==> src/rtl/load_store_unit.sv <==
// Multi-cycle data-memory stage: lane steering, load extension, bus timeout.
// Optional LSU_MISALIGN_TRAP_EN turns misaligned half/word accesses into errors.
module load_store_unit #(
    parameter int TIMEOUT = 16
) (
    input  logic        clk,
    input  logic        reset,
    input  logic        req_valid,
    output logic        req_ready,
    input  logic        MemRW,
    input  logic [1:0]  mem_width,
    input  logic        mem_signed_read,
    input  logic [31:0] addr,
    input  logic [31:0] wdata,
    input  logic [4:0]  rd,
    output logic        bus_req,
    output logic        bus_we,
    output logic [31:0] bus_addr,
    output logic [31:0] bus_wdata,
    output logic [3:0]  bus_wstrb,
    input  logic        bus_ack,
    input  logic [31:0] bus_rdata,
    output logic        resp_valid,
    output logic        resp_wen,
    output logic [4:0]  resp_rd,
    output logic [31:0] resp_data,
    output logic        resp_err
);

    localparam logic [1:0] IDLE = 2'd0;
    localparam logic [1:0] BUS  = 2'd1;
    localparam logic [1:0] RESP = 2'd2;

    localparam int CW = (TIMEOUT > 1) ? $clog2(TIMEOUT + 1) : 1;
    localparam logic [CW-1:0] LAST = CW'((TIMEOUT > 0) ? TIMEOUT - 1 : 0);

    logic [1:0]    state;
    logic [CW-1:0] cnt;
    logic          rw_q;
    logic          signed_q;
    logic          err_q;
    logic [1:0]    width_q;
    logic [1:0]    off_q;

    logic [1:0]    off;
    logic [3:0]    strb;
    logic [31:0]   wsteer;
    logic          req_err;
    logic [31:0]   shifted;
    logic [31:0]   ld;

    // Half and word offsets are forced to natural alignment.
    always_comb begin
        off    = 2'b00;
        strb   = 4'b0000;
        wsteer = 32'h0;
        unique case (1'b1)
            (mem_width == 2'b00): begin
                off    = addr[1:0];
                strb   = 4'b0001 << addr[1:0];
                wsteer = {4{wdata[7:0]}};
            end
            (mem_width == 2'b01): begin
                off    = {addr[1], 1'b0};
                strb   = 4'b0011 << {addr[1], 1'b0};
                wsteer = {2{wdata[15:0]}};
            end
            (mem_width == 2'b10): begin
                strb   = 4'b1111;
                wsteer = wdata;
            end
            default: ;
        endcase
    end

`ifdef LSU_MISALIGN_TRAP_EN
    logic misal;
    assign misal   = ((mem_width == 2'b01) & addr[0])
                   | ((mem_width == 2'b10) & (|addr[1:0]));
    assign req_err = (&mem_width) | misal;
`else
    assign req_err = &mem_width;
`endif

    assign shifted = bus_rdata >> {off_q, 3'b000};

    always_comb begin
        ld = shifted;
        unique case (1'b1)
            (width_q == 2'b00):
                ld = {{24{signed_q & shifted[7]}}, shifted[7:0]};
            (width_q == 2'b01):
                ld = {{16{signed_q & shifted[15]}}, shifted[15:0]};
            default: ;
        endcase
    end

    always_ff @(posedge clk) begin
        if (reset) begin
            state     <= IDLE;
            cnt       <= '0;
            rw_q      <= 1'b0;
            signed_q  <= 1'b0;
            err_q     <= 1'b0;
            width_q   <= 2'b00;
            off_q     <= 2'b00;
            bus_addr  <= 32'h0;
            bus_wdata <= 32'h0;
            bus_wstrb <= 4'h0;
            resp_rd   <= 5'd0;
            resp_data <= 32'h0;
        end else begin
            unique case (1'b1)
                (state == IDLE): begin
                    if (req_valid) begin
                        rw_q      <= MemRW;
                        signed_q  <= mem_signed_read;
                        width_q   <= mem_width;
                        off_q     <= off;
                        bus_addr  <= {addr[31:2], 2'b00};
                        bus_wdata <= MemRW ? 32'h0 : wsteer;
                        bus_wstrb <= MemRW ? 4'h0 : strb;
                        resp_rd   <= rd;
                        resp_data <= 32'h0;
                        cnt       <= '0;
                        err_q     <= req_err;
                        state     <= req_err ? RESP : BUS;
                    end
                end
                (state == BUS): begin
                    cnt <= cnt + 1'b1;
                    // An ack on the final counted cycle still completes.
                    if (bus_ack) begin
                        resp_data <= rw_q ? ld : 32'h0;
                        err_q     <= 1'b0;
                        state     <= RESP;
                    end else if (TIMEOUT != 0 && cnt == LAST) begin
                        err_q <= 1'b1;
                        state <= RESP;
                    end
                end
                (state == RESP): begin
                    cnt   <= '0;
                    state <= IDLE;
                end
                default: state <= IDLE;
            endcase
        end
    end

    assign req_ready  = (state == IDLE);
    assign bus_req    = (state == BUS);
    assign bus_we     = bus_req & ~rw_q;
    assign resp_valid = (state == RESP);
    assign resp_err   = resp_valid & err_q;
    assign resp_wen   = resp_valid & rw_q & ~err_q & (|resp_rd);

endmodule

==> config.mk <==
export PLATFORM = ihp-sg13g2
export DESIGN_NAME = load_store_unit
export DESIGN_NICKNAME = d
export VERILOG_FILES = /design/src/rtl/load_store_unit.sv
export SDC_FILE = /design/constraint.sdc
export NUM_CORES = 1
export LEC_CHECK = 0
export ABC_CLOCK_PERIOD_IN_PS = 1400
export BUFFER_PORTS_ARGS = -buffer_cell sg13g2_buf_2
export CAP_MARGIN = 20
export CORE_MARGIN = 30
export CORE_UTILIZATION = 40
export CTS_CLUSTER_SIZE = 7
export DETAILED_ROUTE_END_ITERATION = 8
export GPL_ROUTABILITY_DRIVEN = 0
export PLACE_DENSITY = 0.74
export SLEW_MARGIN = 20
export SYNTH_ARGS = -nofsm -noshare
export SYNTH_HDL_FRONTEND = slang
export SYNTH_SLANG_ARGS = --single-unit
export TNS_END_PERCENT = 30
==> constraint.sdc <==
create_clock -name clk -period 1.4 [get_ports clk]
set_input_delay 0.42 -clock clk [delete_from_list [all_inputs] [get_ports clk]]
set_output_delay 0.42 -clock clk [all_outputs]
set_load 0.1 [all_outputs]
==> impl_metrics.json <==
{
  "htreeDepth": 5,
  "yosysUniqueCellTypes": 37,
  "clock_latency_ns": 0.37,
  "ctsHoldBuffers": 0,
  "final_common_cell": "buf_2",
  "grt_use_total_pct": 8.00,
  "maxCapViolations": 0,
  "status": "finished, violations left",
  "coreArea_sq_mm": 0.0269,
  "metal3_usage_pct": 12.0,
  "nFillCells": 1478,
  "path_class": "reg2out",
  "synth_comb_area_leader": "simple AND/OR/NAND/NOR gates",
  "use_metal4_pct": 0.273,
  "cts_buffers": 49,
  "synth_compound_area_share_pct": 14.3,
  "die_area_sq_mm": 0.0511,
  "cts_max_path_buffers": 3,
  "metal4_length_um": 868,
  "drt-total-wl_um": 30800,
  "p_leak_nw": 795,
  "initial_utilization_pct": 41.0,
  "syn_area_sq_mm": 0.0110,
  "finClkSkew_ns": 0.00649,
  "setup_ws_ns": -0.0279,
  "powerDensity_mw_per_mm2": 676,
  "violations": "fanout limit, setup timing",
  "wl_metal3_um": 12700,
  "drt-metal2-wl_um": 17200,
  "synthFlopType": "dfrbpq_1",
  "internal_power_w": 0.00850,
  "hold_viol": 0,
  "combPwrFrac_pct": 11.6,
  "root_buffer": "buf_8",
  "drc": 0,
  "ys_warn_count": 1,
  "tap_cells": 0,
  "slew_headroom_pct": 90.2,
  "place.port_buffers": 217,
  "grt_max_degree": 17,
  "vias": 5735,
  "ys_ff_latch": 117,
  "grt_pass1_vias": 6164,
  "critPathCaptureType": "output pin",
  "p_switching_w": 0.00223,
  "synth_seq_area_share_pct": 51.9,
  "drtPass1Iterations": 4,
  "layout-drive-gt1-share_pct": 30.0,
  "sequentialPowerShare_pct": 44.2,
  "diodes": 0,
  "cts_sinks": 117,
  "hold_path.class": "in2reg",
  "max_clock_freq_mhz": 700,
  "period_minus_slack_ns": 1.43,
  "netlist_instances": 649,
  "required_ns": 0.98,
  "drv_slew": 0,
  "seq_area_sq_mm": 0.00574,
  "worst_slew_pin_slew_ns": 0.245,
  "grt_pass1_wl_um": 45200,
  "via_per_inst": 5.32,
  "muxShareOfSynthArea_pct": 8.24,
  "nets": 1179,
  "cp_max_fo": 2,
  "synthXorXnorAreaFrac_pct": 0,
  "clock_power_share_pct": 44.2,
  "route.detailed.wl_per_inst_um": 28.5,
  "switching_share_pct": 20.8,
  "area_growth_pct": 43.8,
  "multi_input_area_sq_mm": 0.00466,
  "start_kind": "flip-flop",
  "num_rows": 43,
  "grt-ovfl-total": 0,
  "io_pins": 220,
  "syn_avg_cell_area_sq_um": 17.0,
  "rsz0062_at_grt": "yes",
  "clkSlewWorstSetupHoldPaths_ns": 0.02,
  "setup_violations": 2,
  "grtUsagemetal2_pct": 20.7,
  "cts_tree": "done",
  "dpl_worst_slack_ns": 0.0556,
  "drv_fanout": 1,
  "ir_drop_mv": 14.5,
  "worstPathArrival_ns": 1.01,
  "fp.dieH_um": 226,
  "drtIter0Drc": 223,
  "die_x_um": 226,
  "antenna_found_initial": 0,
  "final_cell_mix": "230 x buf_2, 117 x tiehi, 115 x dfrbpq_1, 114 x nand2_1, 77 x a21oi_1",
  "top_usage_layer": "Metal2",
  "min_period_over_period_pct": 102,
  "fin_util_pct": 59.0,
  "synth-simple-area-share_pct": 19.4,
  "hpwl_um": 25300,
  "drtAntennaViolNets": 0
}
[worst paths after layout]
kind | start | end | slack [ns] | depth (start not counted)
max | state[0] | resp_wen | -0.03 | 5
min | rd[0] | resp_rd[0] | 0.23 | 3
min reg2reg | resp_data[9] | resp_data[9] | 0.28 | 2
max reg2reg | state[0] | bus_wdata[23] | 0.15 | 9
[power by group through the flow]
stage | clock network, W | logic, W | registers [W]
after floorplan | 0 | 0.000502 | 0.00512
after global placement | 0 | 0.00121 | 0.00477
after detailed placement | 0 | 0.00123 | 0.00478
after CTS | 0.00479 | 0.00124 | 0.00474
after global routing | 0.00499 | 0.00134 | 0.00475
final | 0.00474 | 0.00125 | 0.00474
[through the flow]
stage | total power [W] | hold WS, ns | area [sq um] | TNS (ns) | cells
2_1_floorplan | 0.00562 | 0.268 | 11900 | -0.442 | 766
3_3_place_gp | 0.00599 | 0.275 | 14200 | 0 | 1014
3_5_place_dp | 0.00600 | 0.275 | 14200 | 0 | 1014
4_1_cts | 0.0108 | 0.197 | 15800 | -0.108 | 1078
5_1_grt | 0.0111 | 0.182 | 15900 | -0.220 | 1079
6_report | 0.0107 | 0.226 | 15900 | -0.0417 | 1079
[repair_timing]
action	in CTS	in global routing
setup endpoints to repair	6	13
gates resized for setup	10	4
pin swaps	2	1
setup buffers	4	1
[synthesized netlist by cell type (3+ instances only)]
cell type  number  area share (%)
nand2b_1       29             2.4
buf_1          32             2.1
a221oi_1       10             1.3
nand3_1        10            0.82
o21ai_1        16             1.3
a21oi_1        78             6.4
a22oi_1        51             5.0
nor4_2          3            0.59
nor2_1         38             2.5
nor3_1          7            0.58
buf_4           6            0.79
inv_1           9            0.44
nand2_2        10            0.99
nand2_1       114             7.5
nor2b_1        13             1.1
or2_1           3            0.25
buf_2          19             1.6
buf_8           3            0.64
nor4_1         10            0.99
and2_1          6            0.49
mux2_1         48             7.9
dfrbpq_1      117              52
[metal layers]
| layer | share of wire, % | vias to the layer above |
|---|---|---|
| Metal1 | - | 3087 |
| Metal2 | 56 | 2554 |
| Metal3 | 41 | 94 |
| Metal4 | 2.8 | 0 |
| Metal5 | 0 | - |
[critical path, stage by stage (launching register included)]
cell and delay, ns:
dfrbpq_2 0.18, buf_2 0.08, nor2_2 0.05, nand3b_1 0.10, a21oi_2 0.12, buf_16 0.12
[kinds of logic after synthesis]
group / count (synthesis)
buffers and inverters: 71
AND/OR/NAND/NOR: 253
other: 2
flip-flops: 117
AO/OA/AOI/OAI: 157
multiplexers: 49
[flip-flops by register name (all words and copies together) (netlist names)]
| name | flops |
|---|---|
| rw_q | 1 |
| state | 2 |
| err_q | 1 |
| bus_wstrb | 4 |
| width_q | 2 |
| off_q | 2 |
| bus_addr | 30 |
| signed_q | 1 |
| cnt | 5 |
| resp_data | 32 |
| bus_wdata | 32 |
| resp_rd | 5 |
[layout make-up]
type	instances	area share (%)
Clock buffer	49	9.48
Clock inverter	11	0.377
Inverter	10	0.412
Multi-Input combinational cell	459	29.3
Sequential cell	117	36.1
Tie cell	119	5.44
Timing Repair Buffer	314	18.8
No activity file was read; power rests on OpenSTA's default activity.
